[src/rtl/cpu_clk_ctrl_if.sv]
`timescale 1ns/1ps
// Signal bundle between the CPU clock-enable controller and its environment.
// The master side drives the divided clock, run/step/halt controls; the
// slave side (the controller) returns the enable pulse and status.
interface cpu_clk_ctrl_if #(
  parameter int CNT_WIDTH = 32
);
  logic                 div_clk;
  logic                 run_sw;
  logic                 step_btn;
  logic                 halt_req;
  logic                 cpu_ce;
  logic [1:0]           state;
  logic                 halted;
  logic [CNT_WIDTH-1:0] cycle_count;

  modport master (
    output div_clk, run_sw, step_btn, halt_req,
    input  cpu_ce, state, halted, cycle_count
  );

  modport slave (
    input  div_clk, run_sw, step_btn, halt_req,
    output cpu_ce, state, halted, cycle_count
  );
endinterface

[src/rtl/cpu_clk_ctrl.sv]
`timescale 1ns/1ps
// CPU clock-enable controller.
// Synchronises the divided clock onto the fast clock and converts each of
// its rising edges into a single-cycle enable for the CPU core. A
// run/halt/single-step state machine decides which of those enables reach
// the core. All state lives on clk; nothing here gates a clock.
module cpu_clk_ctrl #(
  parameter int DEBOUNCE_WIDTH  = 16,
  parameter int DEBOUNCE_CYCLES = 50000,
  parameter int CNT_WIDTH       = 32
) (
  input logic           clk,
  input logic           rst_n,
  cpu_clk_ctrl_if.slave bus
);

  typedef enum logic [1:0] {
    ST_HALT      = 2'b00,
    ST_RUN       = 2'b01,
    ST_STEP_WAIT = 2'b10,
    ST_STEP_DONE = 2'b11
  } state_t;

  localparam logic [DEBOUNCE_WIDTH-1:0] DB_LAST = DEBOUNCE_WIDTH'(DEBOUNCE_CYCLES - 1);

  // divided-clock synchroniser and edge detect
  logic div_s1;
  logic div_s2;
  logic div_s3;
  logic tick;

  // run switch synchroniser
  logic run_s1;
  logic run_s;

  // step button synchroniser and debounce
  logic                      btn_s1;
  logic                      btn_s2;
  logic                      btn_db;
  logic [DEBOUNCE_WIDTH-1:0] db_cnt;
  logic                      step_req;

  // control state
  logic                 halt_latched;
  state_t               state_q;
  logic                 cpu_ce;
  logic [CNT_WIDTH-1:0] count_q;

  // Two-flop synchroniser for div_clk plus a third flop for rising-edge detect
  always_ff @(posedge clk or negedge rst_n) begin
    if (!rst_n) begin
      div_s1 <= 1'b0;
      div_s2 <= 1'b0;
      div_s3 <= 1'b0;
    end else begin
      div_s1 <= bus.div_clk;
      div_s2 <= div_s1;
      div_s3 <= div_s2;
    end
  end

  // Two-flop synchroniser for the run switch level
  always_ff @(posedge clk or negedge rst_n) begin
    if (!rst_n) begin
      run_s1 <= 1'b0;
      run_s  <= 1'b0;
    end else begin
      run_s1 <= bus.run_sw;
      run_s  <= run_s1;
    end
  end

  // Two-flop synchroniser for the raw step button
  always_ff @(posedge clk or negedge rst_n) begin
    if (!rst_n) begin
      btn_s1 <= 1'b0;
      btn_s2 <= 1'b0;
    end else begin
      btn_s1 <= bus.step_btn;
      btn_s2 <= btn_s1;
    end
  end

  // Debounce: accept a new button level only after it has differed from the
  // accepted level for DEBOUNCE_CYCLES consecutive cycles; a press (0->1 of
  // the accepted level) raises step_req for exactly one cycle.
  always_ff @(posedge clk or negedge rst_n) begin
    if (!rst_n) begin
      btn_db   <= 1'b0;
      db_cnt   <= '0;
      step_req <= 1'b0;
    end else if (btn_s2 == btn_db) begin
      db_cnt   <= '0;
      step_req <= 1'b0;
    end else if (db_cnt == DB_LAST) begin
      btn_db   <= btn_s2;
      db_cnt   <= '0;
      step_req <= btn_s2;
    end else begin
      db_cnt   <= db_cnt + DEBOUNCE_WIDTH'(1);
      step_req <= 1'b0;
    end
  end

  // A halt from the core while running sticks until the run switch drops
  always_ff @(posedge clk or negedge rst_n) begin
    if (!rst_n) begin
      halt_latched <= 1'b0;
    end else if (!run_s) begin
      halt_latched <= 1'b0;
    end else if ((state_q == ST_RUN) && bus.halt_req) begin
      halt_latched <= 1'b1;
    end
  end

  // Edge detect and enable gating; the RUN-state suppression must act in the
  // same cycle as the halt/run-drop, so this stays combinational
  always_comb begin
    tick   = div_s2 & ~div_s3;
    cpu_ce = 1'b0;
    case (state_q)
      ST_RUN:       cpu_ce = tick & ~bus.halt_req & run_s;
      ST_STEP_WAIT: cpu_ce = tick;
      default:      cpu_ce = 1'b0;
    endcase
  end

  // Run/halt/single-step state machine
  always_ff @(posedge clk or negedge rst_n) begin
    if (!rst_n) begin
      state_q <= ST_HALT;
    end else begin
      case (state_q)
        ST_HALT: begin
          // run wins over a simultaneous step request, which is then lost
          if (run_s && !halt_latched) begin
            state_q <= ST_RUN;
          end else if (step_req) begin
            state_q <= ST_STEP_WAIT;
          end
        end
        ST_RUN: begin
          if (!run_s || bus.halt_req) begin
            state_q <= ST_HALT;
          end
        end
        ST_STEP_WAIT: begin
          if (tick) begin
            state_q <= ST_STEP_DONE;
          end
        end
        ST_STEP_DONE: begin
          state_q <= ST_HALT;
        end
        default: begin
          state_q <= ST_HALT;
        end
      endcase
    end
  end

  // Count issued enables; wraps silently at the top
  always_ff @(posedge clk or negedge rst_n) begin
    if (!rst_n) begin
      count_q <= '0;
    end else if (cpu_ce) begin
      count_q <= count_q + CNT_WIDTH'(1);
    end
  end

  assign bus.cpu_ce      = cpu_ce;
  assign bus.state       = state_q;
  assign bus.halted      = (state_q == ST_HALT);
  assign bus.cycle_count = count_q;

endmodule

[src/flat_wrapper.sv]
// flat-port wrapper written by rule: the top's interface ports become plain ports
module cpu_clk_ctrl_flat 
#(
  parameter int DEBOUNCE_WIDTH  = 16,
  parameter int DEBOUNCE_CYCLES = 50000,
  parameter int CNT_WIDTH       = 32
)
  (clk, rst_n, bus_div_clk, bus_run_sw, bus_step_btn, bus_halt_req, bus_cpu_ce, bus_state, bus_halted, bus_cycle_count);
  cpu_clk_ctrl_if #(.CNT_WIDTH(CNT_WIDTH)) bus_i ();
  input logic clk;
  input logic rst_n;
  input wire logic [$bits(bus_i.div_clk)-1:0] bus_div_clk;
  input wire logic [$bits(bus_i.run_sw)-1:0] bus_run_sw;
  input wire logic [$bits(bus_i.step_btn)-1:0] bus_step_btn;
  input wire logic [$bits(bus_i.halt_req)-1:0] bus_halt_req;
  output wire logic [$bits(bus_i.cpu_ce)-1:0] bus_cpu_ce;
  output wire logic [$bits(bus_i.state)-1:0] bus_state;
  output wire logic [$bits(bus_i.halted)-1:0] bus_halted;
  output wire logic [$bits(bus_i.cycle_count)-1:0] bus_cycle_count;
  assign bus_i.div_clk = bus_div_clk;
  assign bus_i.run_sw = bus_run_sw;
  assign bus_i.step_btn = bus_step_btn;
  assign bus_i.halt_req = bus_halt_req;
  assign bus_cpu_ce = bus_i.cpu_ce;
  assign bus_state = bus_i.state;
  assign bus_halted = bus_i.halted;
  assign bus_cycle_count = bus_i.cycle_count;
  cpu_clk_ctrl #(.DEBOUNCE_WIDTH(DEBOUNCE_WIDTH), .DEBOUNCE_CYCLES(DEBOUNCE_CYCLES), .CNT_WIDTH(CNT_WIDTH)) u_core (.clk(clk), .rst_n(rst_n), .bus(bus_i));
endmodule
[config.mk]
export PLATFORM = asap7
export DESIGN_NAME = cpu_clk_ctrl_flat
export DESIGN_NICKNAME = d
export VERILOG_FILES = /design/src/rtl/cpu_clk_ctrl_if.sv /design/src/rtl/cpu_clk_ctrl.sv /design/src/flat_wrapper.sv
export SDC_FILE = /design/constraint.sdc
export NUM_CORES = 1
export LEC_CHECK = 0
export BUFFER_PORTS_ARGS = -buffer_cell BUFx2_ASAP7_75t_R
export CAP_MARGIN = 20
export CORE_MARGIN = 1.5
export CORE_UTILIZATION = 55
export CORNER = BC
export CTS_BUF_LIST = BUFx8_ASAP7_75t_R BUFx16f_ASAP7_75t_R
export DETAILED_ROUTE_END_ITERATION = 8
export GPL_TIMING_DRIVEN = 0
export MAX_ROUTING_LAYER = M5
export PLACE_DENSITY = 0.78
export SLEW_MARGIN = 25
export SYNTH_ARGS = -nofsm -noshare
export SYNTH_HDL_FRONTEND = slang
export SYNTH_SLANG_ARGS = --single-unit
export TNS_END_PERCENT = 10
[constraint.sdc]
# times in ps, capacitances in fF
create_clock -name clk -period 570 [get_ports clk]
set_input_delay 28.5 -clock clk [delete_from_list [all_inputs] [get_ports clk]]
set_output_delay 28.5 -clock clk [all_outputs]
set_load 1 [all_outputs]
==> results_dict.tcl, run 1 <==
set metrics [dict create \
    outcome "finished, final reports clean" \
    fill_cells 408 \
    hold-path-cell-count 3 \
    vias 2707 \
    p_per_area_mw_per_mm2 6440 \
    syn_avg_cell_area_um2 0.161 \
    grt_max_degree 61 \
    ff2ff_path_depth 5 \
    grt_overflow 0 \
    slew_headroom_pct 38.9 \
    final_cells 449 \
    cts_sinks 60 \
    rsz0062_at_grt "false" \
    min_period_ps 223 \
    p_leak_nw 28.1 \
    largest_register_ffs 32 \
    placedCellCount 427 \
    clk_pin_slew_ps 11 \
    async_reset_ff_share_pct 100 \
    yosys_warnings 1 \
    syn_to_final_growth_pct 23.3 \
    cts_made_buffers 9 \
    maxCapViolations 0 \
    slew_viol_final 0 \
    viasPerCell 6.03 \
    fmax_mhz 4480 \
    ios 42 \
    drcViolationCount 0 \
    core_area_um2 75.6 \
    yosys-top-cells-area "DFFASRHQNx1 54%, XNOR2x2 8.7%, OR4x1 5.3%" \
    drtIter0Drc 32 \
    skew_ps 2.12 \
    rows 32 \
    hold_viol_final 0 \
    synth-seq-area-share_pct 53.6 \
    die_w_um 11.8 \
    ys.flop_type "DFFASRHQNx1" \
    worst_setup_path_start_kind "flop" \
    grt_usage_pct 8.76 \
    synth_cells 263 \
    htree_levels 3 \
    drtPass1Iterations 3 \
    drive_above_1_share_pct 30.9 \
    antenna_left 0 \
    crit_type "flop to output pin" \
    wl_per_cell_um 1.59 \
    ys_ff_latch 60 \
    start_util_pct 56.1 \
    gp_congestion 0.567 \
    setup_violations 0 \
    dieArea_um2 139 \
    synth_area_um2 42.4 \
    critical_path.max_fanout 5 \
    synth_top_area_share_pct 53.6 \
    postCtsSetupRepairBufs 0 \
    utilization_pct 69.2 \
    total_power_w 0.000337 \
    arrival_ps 194 \
    ys_types 25 \
    cts_tree "built" \
    cts-hold-fix-buffers 6 \
    place_ws_ps 349 \
    wirelength_um 715 \
    fin_tns_setup_ps 0 \
    antenna_cells 0 \
    port_buffers 41 \
    hp-class "input pin to flop" \
    yosysTopAreaCell "DFFASRHQNx1" \
    worst_pin_slew_ps 196 \
    clkLatencyLatePin_ps 39 \
    yosys.cell_count.top_type "DFFASRHQNx1" \
    ys_top_cells_by_count "60 x DFFASRHQNx1, 48 x INVx1, 23 x XNOR2x2, 22 x OR4x1, 18 x OR3x1" \
    nets 386 \
    ctsRootBufferMaster "BUFx8" \
    fin_crit_sh_pct 39.1 \
    die_h_um 11.8 \
    cts.path.max_buffers 2 \
    grt_pass1_wl_mm 1.20 \
    fin_ws_ps 347 \
    endpoint_kind "output pin" \
    post_cts_resized 0 \
    irDropWorstVdd_v 0.00174 \
    dpl.hpwl_um 529 \
    grt_pass1_vias 2629 \
    critical_path_required_ps 542 \
]
## cells in the final DEF (no fill, tap or decap), drive strengths merged
cell type   n
OR5        10
NOR2        3
TIEHI      60
BUF        60
AO21        4
INV        56
AO211       2
NAND2       9
DFFASRHQN  60
AOI21       1
OA21        3
OR2         6
XNOR2      32
OAI21       7
AND3       13
OR4        23
AND2       10
XOR2        4
OR3        22
## cell families (layout without fill, tap and decap cells)
kind of cell           Yosys count  count (layout)  synth area share (%)
AO/OA/AOI/OAI                   17              17                  4.85
flip-flops                      60              60                  53.6
AND/OR/NAND/NOR                 96              96                  21.5
other                            1              60                 0.103
XOR/XNOR                        36              36                  13.9
buffers and inverters           53             116                  5.98
## layout make-up
class | count | area, um2 | share of cell area (%)
multi-input cells | 149 | 17.1 | 32.7
well taps | 64 | 1.87 | 3.57
flip-flops and latches | 60 | 22.7 | 43.5
clock inverters | 7 | 0.423 | 0.809
repair buffers | 47 | 3.43 | 6.55
plain buffers | 4 | 0.365 | 0.697
inverters | 49 | 2.17 | 4.16
clock buffers | 9 | 1.57 | 3.01
tie cells | 60 | 2.62 | 5.02
## power by group
part	total [W]	internal [W]	switching, W
Sequential	0.000148	0.000134	0.0000134
Clock	0.000137	0.0000754	0.0000620
Combinational	0.0000516	0.0000263	0.0000253
## through the flow
step / hold slack (ps) / cell area (um2)
2_1_floorplan: 11.6 / 45.0
3_3_place_gp: 29.6 / 49.8
3_5_place_dp: 29.6 / 49.8
4_1_cts: 10.2 / 52.3
5_1_grt: 10.4 / 52.3
6_report: 11.6 / 52.3
## critical path, cell delays in order, from the launching register on
cell,delay [ps]
DFFASRHQNx1,54
INVx3,10
OR4x1,36
AO21x1,29
INVx1,10
BUFx2,15
## per-layer routing
| layer | global-route usage [%] | routed length (um) |
|---|---|---|
| M6 | - | 0 |
| M3 | 13.8 | 367 |
| M2 | 14.4 | 261 |
| M7 | - | 0 |
| M4 | 1.48 | 49 |
| M5 | 3.24 | 36 |
## path summary, 6_finish.rpt
| check | start | end | slack [ps] |
|---|---|---|---|
| min in group asynchronous | rst_n | u_core.bus.cycle_count[10]$_DFFE_PN0P_ | 27 |
| setup / recovery | u_core.bus.state[1]$_DFFE_PN0P_ | bus_cpu_ce | 347 |
| hold reg to reg | u_core.run_s1$_DFF_PN0_ | u_core.run_s$_DFF_PN0_ | 32 |
| hold / removal | bus_run_sw | u_core.run_s1$_DFF_PN0_ | 12 |
| max in group asynchronous | rst_n | u_core.db_cnt[13]$_DFF_PN0_ | 503 |
| setup reg to reg | u_core.db_cnt[0]$_DFF_PN0_ | u_core.db_cnt[15]$_DFF_PN0_ | 347 |
No activity file was read; power rests on OpenSTA's default activity.
==> inputs of run 2 (changes only) <==
--- a/config.mk
+++ b/config.mk
@@ -8,13 +8,13 @@
 export BUFFER_PORTS_ARGS = -buffer_cell BUFx2_ASAP7_75t_R
 export CAP_MARGIN = 20
 export CORE_MARGIN = 1.5
-export CORE_UTILIZATION = 55
+export CORE_UTILIZATION = 52
 export CORNER = BC
 export CTS_BUF_LIST = BUFx8_ASAP7_75t_R BUFx16f_ASAP7_75t_R
 export DETAILED_ROUTE_END_ITERATION = 8
 export GPL_TIMING_DRIVEN = 0
 export MAX_ROUTING_LAYER = M5
-export PLACE_DENSITY = 0.78
+export PLACE_DENSITY = 0.77
 export SLEW_MARGIN = 25
 export SYNTH_ARGS = -nofsm -noshare
 export SYNTH_HDL_FRONTEND = slang
==> constraint.sdc (replaced) <==
# times in ps, capacitances in fF
create_clock -name clk -period 205 [get_ports clk]
set_input_delay 10.25 -clock clk [delete_from_list [all_inputs] [get_ports clk]]
set_output_delay 10.25 -clock clk [all_outputs]
set_load 1 [all_outputs]
==> run 2 against run 1 <==
- the run now ends with hold timing unresolved
- first-iteration DRC count increased by 88%
- routed wire length up 1.4%
- cell count is 4.0% higher
- final area rose by 3.0%
- utilization decreased by 2.2 points
- register-to-register slack lost 350 ps
- combinational power rose to 3.5 times the previous value
- non-clock buffer count grew 16
- clock power grew to 2.9 times the previous value
- clock skew grew 0.63 ps
- worst setup slack got worse by 350 ps
- critical path type is now flop to flop
- critical endpoint is now u_core.bus.cycle_count[26]$_DFFE_PN0P_
==> results_dict.tcl, run 2 (synthesis results as in run 1) <==
set metrics [dict create \
    outcome "finished with violations" \
    violations "hold timing" \
    irDropWorstVdd_v 0.00482 \
    arrival_ps 229 \
    placed_area_um2 49.9 \
    grt_pass1_vias 2574 \
    holdWs_ps -0.894 \
    utilization_pct 67.0 \
    slew_viol_final 0 \
    skew_ps 2.74 \
    fin_tns_setup_ps 0 \
    fin_crit_sh_pct 99.5 \
    seqCellArea_um2 22.7 \
    crit_top_cell "OR5x1" \
    syn_to_final_growth_pct 26.9 \
    port_buffers 41 \
    ios 42 \
    ctsRootBufferMaster "BUFx8" \
    rows 33 \
    wl_per_cell_um 1.55 \
    critical_path_required_ps 230 \
    cp_slowest_cell "DFFASRHQNx1" \
    pwr-share-clk_pct 40.7 \
    final_area_um2 53.8 \
    p_sw_w 0.000285 \
    fin_ws_ps 1.02 \
    vias 2776 \
    dieArea_um2 145 \
    dpl.hpwl_um 516 \
    slew_headroom_pct 31.1 \
    htree_levels 3 \
    antenna_cells 0 \
    fmax_mhz 4900 \
    drtPass1Iterations 3 \
    maxCapViolations 0 \
    start_util_pct 52.8 \
    grt_usage_pct 8.15 \
    p_int_w 0.000699 \
    min_period_ps 204 \
    worst_pin_slew_ps 221 \
    antenna_left 0 \
    cts_made_buffers 9 \
    clkLatencyLatePin_ps 40 \
    die_h_um 12.0 \
    p_per_area_mw_per_mm2 18300 \
    rsz0062_at_grt "true" \
    p_leak_nw 29.9 \
    cts.path.max_buffers 2 \
    place_ws_ps -11.8 \
    endpoint_kind "flop" \
    nets 402 \
    drcViolationCount 0 \
    wirelength_um 725 \
    grt_pass1_wl_mm 1.19 \
    power_frac_comb_pct 18.2 \
    core_area_um2 80.4 \
    crit_type "flop to flop" \
    fill_cells 408 \
    drtIter0Drc 60 \
    grt_max_degree 61 \
    sequentialPowerShare_pct 41.1 \
    swShare_pct 28.9 \
    final_cell_mix "60 x DFFASRHQNx1, 60 x TIEHIx1, 53 x BUFx2" \
    largest_register_ffs 32 \
    critical_path.max_fanout 8 \
    grt_overflow 0 \
    gp_congestion 0.537 \
    hp-class "input pin to asynchronous set/reset pin" \
    setup_violations 0 \
    cts_tree "built" \
    viasPerCell 5.94 \
    clk_pin_slew_ps 11 \
    worstPathCellList "OR5x1 -> OR3x1 -> AO211x2 -> OR5x1 -> XNOR2x1" \
    max_stage_delay_ps 49 \
    die_w_um 12.0 \
    drive_above_1_share_pct 34.2 \
    cts_sinks 60 \
    hold_viol_final 3 \
    worst_setup_path_start_kind "flop" \
    multi_input_area_um2 17.1 \
]
-- run 2: changes by cell type in the layout (fill, tap and decap cells not counted), sizes merged --
| cell | before | now |
|---|---|---|
| BUF | 60 | 77 |
| INV | 56 | 55 |
-- run 2: worst max-delay path, delay by kind of cell, from the launching register on --
kind            cells  cell delay, ps
compound gates      1              25
xor+xnor            1              10
flops               1              49
simple gates        3             103
-- run 2: path summary, 6_finish.rpt --
kind | startpoint | end | slack (ps) | cells after the start
max in group asynchronous | rst_n | u_core.db_cnt[0]$_DFF_PN0_ | 151 | 1
worst max register to register | u_core.bus.cycle_count[5]$_DFFE_PN0P_ | u_core.bus.cycle_count[26]$_DFFE_PN0P_ | 1 | 5
worst min register to register | u_core.div_s1$_DFF_PN0_ | u_core.div_s2$_DFF_PN0_ | 31 | 1
worst max-delay path | u_core.bus.cycle_count[5]$_DFFE_PN0P_ | u_core.bus.cycle_count[26]$_DFFE_PN0P_ | 1 | 5
min in group clk | bus_run_sw | u_core.run_s1$_DFF_PN0_ | 4 | 4
worst min-delay path | rst_n | u_core.bus.cycle_count[24]$_DFFE_PN0P_ | -0.9 | 1
-- run 2: power groups by stage --
stage / logic, W / registers [W] / clock network (W)
global placement: 0.000141 / 0.000416 / 0
CTS: 0.000153 / 0.000410 / 0.000404
floorplan: 0.0000974 / 0.000412 / 0
detailed placement: 0.000143 / 0.000417 / 0
global route: 0.000190 / 0.000406 / 0.000420
finish: 0.000179 / 0.000404 / 0.000401
-- run 2: layer usage --
metal  track usage (%)  up-vias  routed length (um)
M7                   -        -                   0
M6                   -        0                   0
M5                2.53        0                  27
M4                2.35       32                  68
M3                12.4      154                 364
M2                13.4     1528                 265
M1                   -     1062                   -
-- run 2: cell type report --
cell class,count,share of cell area (%)
Buffer,3,0.542
Clock buffer,10,3.25
Clock inverter,6,0.677
Inverter,49,4.04
Multi-Input combinational cell,149,31.8
Sequential cell,60,42.3
Tap cell,66,3.58
Tie cell,60,4.88
Timing Repair Buffer,64,9.02
-- run 2: through the flow --
stage / instances / total power, W
global placement: 429 / 0.000558
finish: 467 / 0.000984
detailed placement: 429 / 0.000560
floorplan: 322 / 0.000509
global route: 467 / 0.00102
CTS: 458 / 0.000966
-- run 2: what timing repair did --
| action | in CTS | in global routing |
|---|---|---|
| cloned | 0 | 0 |
| gates resized for setup | 0 | 1 |
| pin swaps | 11 | 8 |
| endpoints found under the setup margin | 23 | 19 |
| hold buffers | 10 | 0 |
| hold endpoints to repair | 4 | 0 |
| setup buffers | 4 | 9 |
==> inputs of run 3 (changes only) <==
--- a/config.mk
+++ b/config.mk
@@ -5,16 +5,18 @@
 export SDC_FILE = /design/constraint.sdc
 export NUM_CORES = 1
 export LEC_CHECK = 0
+export ABC_AREA = 1
 export BUFFER_PORTS_ARGS = -buffer_cell BUFx2_ASAP7_75t_R
 export CAP_MARGIN = 20
 export CORE_MARGIN = 1.5
-export CORE_UTILIZATION = 52
+export CORE_UTILIZATION = 54
 export CORNER = BC
 export CTS_BUF_LIST = BUFx8_ASAP7_75t_R BUFx16f_ASAP7_75t_R
+export CTS_CLUSTER_DIAMETER = 50
 export DETAILED_ROUTE_END_ITERATION = 8
 export GPL_TIMING_DRIVEN = 0
 export MAX_ROUTING_LAYER = M5
-export PLACE_DENSITY = 0.77
+export PLACE_DENSITY = 0.79
 export SLEW_MARGIN = 25
 export SYNTH_ARGS = -nofsm -noshare
 export SYNTH_HDL_FRONTEND = slang
==> run 3 against run 2 <==
- the run now ends clean
- clock skew is 0.40 ps lower
- synthesized cell count is 43% higher
- worst hold slack better by 1.9 ps
- sequential share of layout area is 6.7 points lower
- sequential power is 9.9% higher
- critical path type is now flop to output pin
- largest cell class is now multi-input combinational cells
- largest power group unchanged
- highest routed layer unchanged
==> results_dict.tcl, run 3 <==
set metrics [dict create \
    wl_m3_um 454 \
    rows 35 \
    ctsRootBufferMaster "BUFx8" \
    pwr-share-clk_pct 31.2 \
    hold_viol_final 0 \
    clk_pin_slew_ps 12 \
    largest_register_ffs 32 \
    wl_per_cell_um 1.48 \
    yosys-top-cells-area "DFFASRHQNx1 44%, NOR2x1 9.9%, NAND2x1 9.7%" \
    syn_to_final_growth_pct 22.6 \
    drtIter0Drc 49 \
    ff2ff_path_depth 10 \
    fin_tns_setup_ps 0 \
    viasPerCell 5.63 \
    cp_slowest_cell "DFFASRHQNx1" \
    max_stage_delay_ps 53 \
    fill_cells 503 \
    clkLatencyLatePin_ps 40 \
    die_h_um 12.8 \
    hp-class "input pin to asynchronous set/reset pin" \
    final_cell_mix "68 x INVx1, 60 x DFFASRHQNx1, 60 x TIEHIx1" \
    vias 3285 \
    worst_setup_path_start_kind "flop" \
    critical_path.max_fanout 10 \
    port_buffers 41 \
    fin_crit_sh_pct 97.4 \
    worstSetupEndpoint "bus_cpu_ce" \
    irDropWorstVdd_v 0.0105 \
    holdWs_ps 0.971 \
    slew_viol_final 0 \
    p_per_area_mw_per_mm2 20100 \
    swShare_pct 36.9 \
    critical_path_required_ps 195 \
    synth_top_area_share_pct 43.6 \
    p_leak_nw 33.0 \
    dieArea_um2 164 \
    yosysTopAreaCell "DFFASRHQNx1" \
    start_util_pct 56.4 \
    ys_ff_latch 60 \
    top_layer "M5" \
    setup_violations 0 \
    synth_cells 375 \
    synth_area_um2 52.1 \
    worstPathCellList "INVx5 -> NOR2x2 -> NAND2x1 -> AOI21x1 -> BUFx6f -> BUFx2" \
    place_ws_ps -7.24 \
    grt_overflow 0 \
    power_frac_comb_pct 34.3 \
    ys_types 29 \
    final_cells 583 \
    p_sw_w 0.000475 \
    fmax_mhz 5010 \
    grt_pass1_vias 3156 \
    crit_type "flop to output pin" \
    slew_headroom_pct 33.2 \
    sequentialPowerShare_pct 34.5 \
    nets 514 \
    cts_made_buffers 9 \
    wirelength_um 865 \
    worst_pin_slew_ps 214 \
    async_reset_ff_share_pct 100 \
    r2r_start "u_core.bus.state[0]$_DFFE_PN0P_" \
    arrival_ps 190 \
    fin_ws_ps 5.24 \
    drcViolationCount 0 \
    core_area_um2 92.4 \
    skew_ps 2.34 \
    grt_usage_pct 8.60 \
    maxCapViolations 0 \
    ys_top_cells_by_count "67 x INVx1, 60 x DFFASRHQNx1, 59 x NOR2x1, 58 x NAND2x1, 22 x XOR2x2" \
    dpl.hpwl_um 663 \
    antenna_left 0 \
    seqCellArea_um2 22.7 \
    rrSetupSlack_ps 7 \
    drtPass1Iterations 2 \
    yosys_warnings 1 \
    ios 42 \
    grt_max_degree 61 \
    outcome "finished, final reports clean" \
    layout_commonest_cell "INVx1" \
    min_period_ps 200 \
    gp_congestion 0.573 \
    drive_above_1_share_pct 27.7 \
    cts_sinks 60 \
    placedCellCount 545 \
    htree_levels 3 \
    worstSetupStartpoint "u_core.bus.state[1]$_DFFE_PN0P_" \
    drt-m2-wl_um 324 \
    cts_tree "built" \
    grt_pass1_wl_mm 1.41 \
    antenna_cells 0 \
    cts.path.max_buffers 2 \
    utilization_pct 69.2 \
    reg2reg_to "u_core.bus.cycle_count[30]$_DFFE_PN0P_" \
    ys.flop_type "DFFASRHQNx1" \
    endpoint_kind "output pin" \
    yosys.cell_count.top_type "INVx1" \
    wl_m4_um 61 \
    rsz0062_at_grt "true" \
    die_w_um 12.8 \
    multi_input_area_um2 26.1 \
    p_int_w 0.000812 \
    synth-seq-area-share_pct 43.6 \
    syn_avg_cell_area_um2 0.139 \
]
-- run 3: cell count changes in the layout (fill, tap and decap cells not counted), sizes merged, moves of 8 or more --
cell,before,now
OR3,22,1
OR5,10,0
OR4,23,0
XOR2,4,25
NOR2,3,67
XNOR2,32,1
NOR3,0,8
NAND3,0,12
NAND2,9,64
INV,55,79
-- run 3: kinds of logic (layout without fill, tap and decap cells) --
kind of cell	Yosys count	after routing	synth area share, %
AND/OR/NAND/NOR	184	185	35.3
XOR/XNOR	26	26	8.09
flip-flops	60	60	43.6
AO/OA/AOI/OAI	30	30	6.13
buffers and inverters	74	152	6.77
other	1	60	0.0839
-- run 3: repair_timing --
| item | CTS | global route |
|---|---|---|
| setup buffers | 4 | 7 |
| hold endpoints to repair | 4 | 0 |
| pin swaps | 2 | 9 |
| resized for setup | 2 | 3 |
| setup endpoints to repair | 13 | 8 |
| hold buffers | 10 | 0 |
| cloned | 0 | 1 |
-- run 3: power groups by stage --
| stage | clock, W | sequential, W | combinational (W) |
|---|---|---|---|
| 5_1_grt | 0.000421 | 0.000448 | 0.000464 |
| 3_5_place_dp | 0 | 0.000466 | 0.000364 |
| 2_1_floorplan | 0 | 0.000458 | 0.000280 |
| 3_3_place_gp | 0 | 0.000464 | 0.000359 |
| 6_report | 0.000402 | 0.000444 | 0.000441 |
| 4_1_cts | 0.000405 | 0.000446 | 0.000411 |
-- run 3: per-stage QoR --
| stage | power [W] | instance area, um2 |
|---|---|---|
| floorplan | 0.000739 | 54.7 |
| global placement | 0.000822 | 59.7 |
| detailed placement | 0.000829 | 59.7 |
| CTS | 0.00126 | 63.1 |
| global route | 0.00133 | 63.9 |
| finish | 0.00129 | 63.9 |
-- run 3: critical path: cells and delay by family, from the launching register on --
family	cells	cell delay (ps)
AND/OR/NAND/NOR	2	21
flip-flops	1	53
AO/OA/AOI/OAI	1	20
buffers and inverters	3	52
-- run 3: area by class of cell --
| class | count | area share (%) |
|---|---|---|
| timing repair buffer | 62 | 7.51 |
| clock buffer | 9 | 2.46 |
| clock inverter | 7 | 0.822 |
| multi-input combinational | 241 | 40.8 |
| sequential | 60 | 35.6 |
| inverter | 72 | 5.16 |
| tap | 70 | 3.19 |
| tie | 60 | 4.11 |
| buffer | 2 | 0.365 |
-- run 3: how the worst min path moves through the flow --
stage	start	to	cells after the start
2_1_floorplan	rst_n	u_core.btn_db$_DFFE_PN0P_	0
3_3_place_gp	bus_run_sw	u_core.run_s1$_DFF_PN0_	1
3_5_place_dp	bus_step_btn	u_core.btn_s1$_DFF_PN0_	1
4_1_cts	bus_run_sw	u_core.run_s1$_DFF_PN0_	4
5_1_grt	bus_div_clk	u_core.div_s1$_DFF_PN0_	4
6_report	rst_n	u_core.bus.cycle_count[28]$_DFFE_PN0P_	1
-- run 3: routing by layer --
layer / vias up / track usage (%)
M1: 1334 / -
M2: 1791 / 13.4
M3: 128 / 14.3
M4: 32 / 2.01
M5: 0 / 2.26
M6: 0 / -
M7: - / -
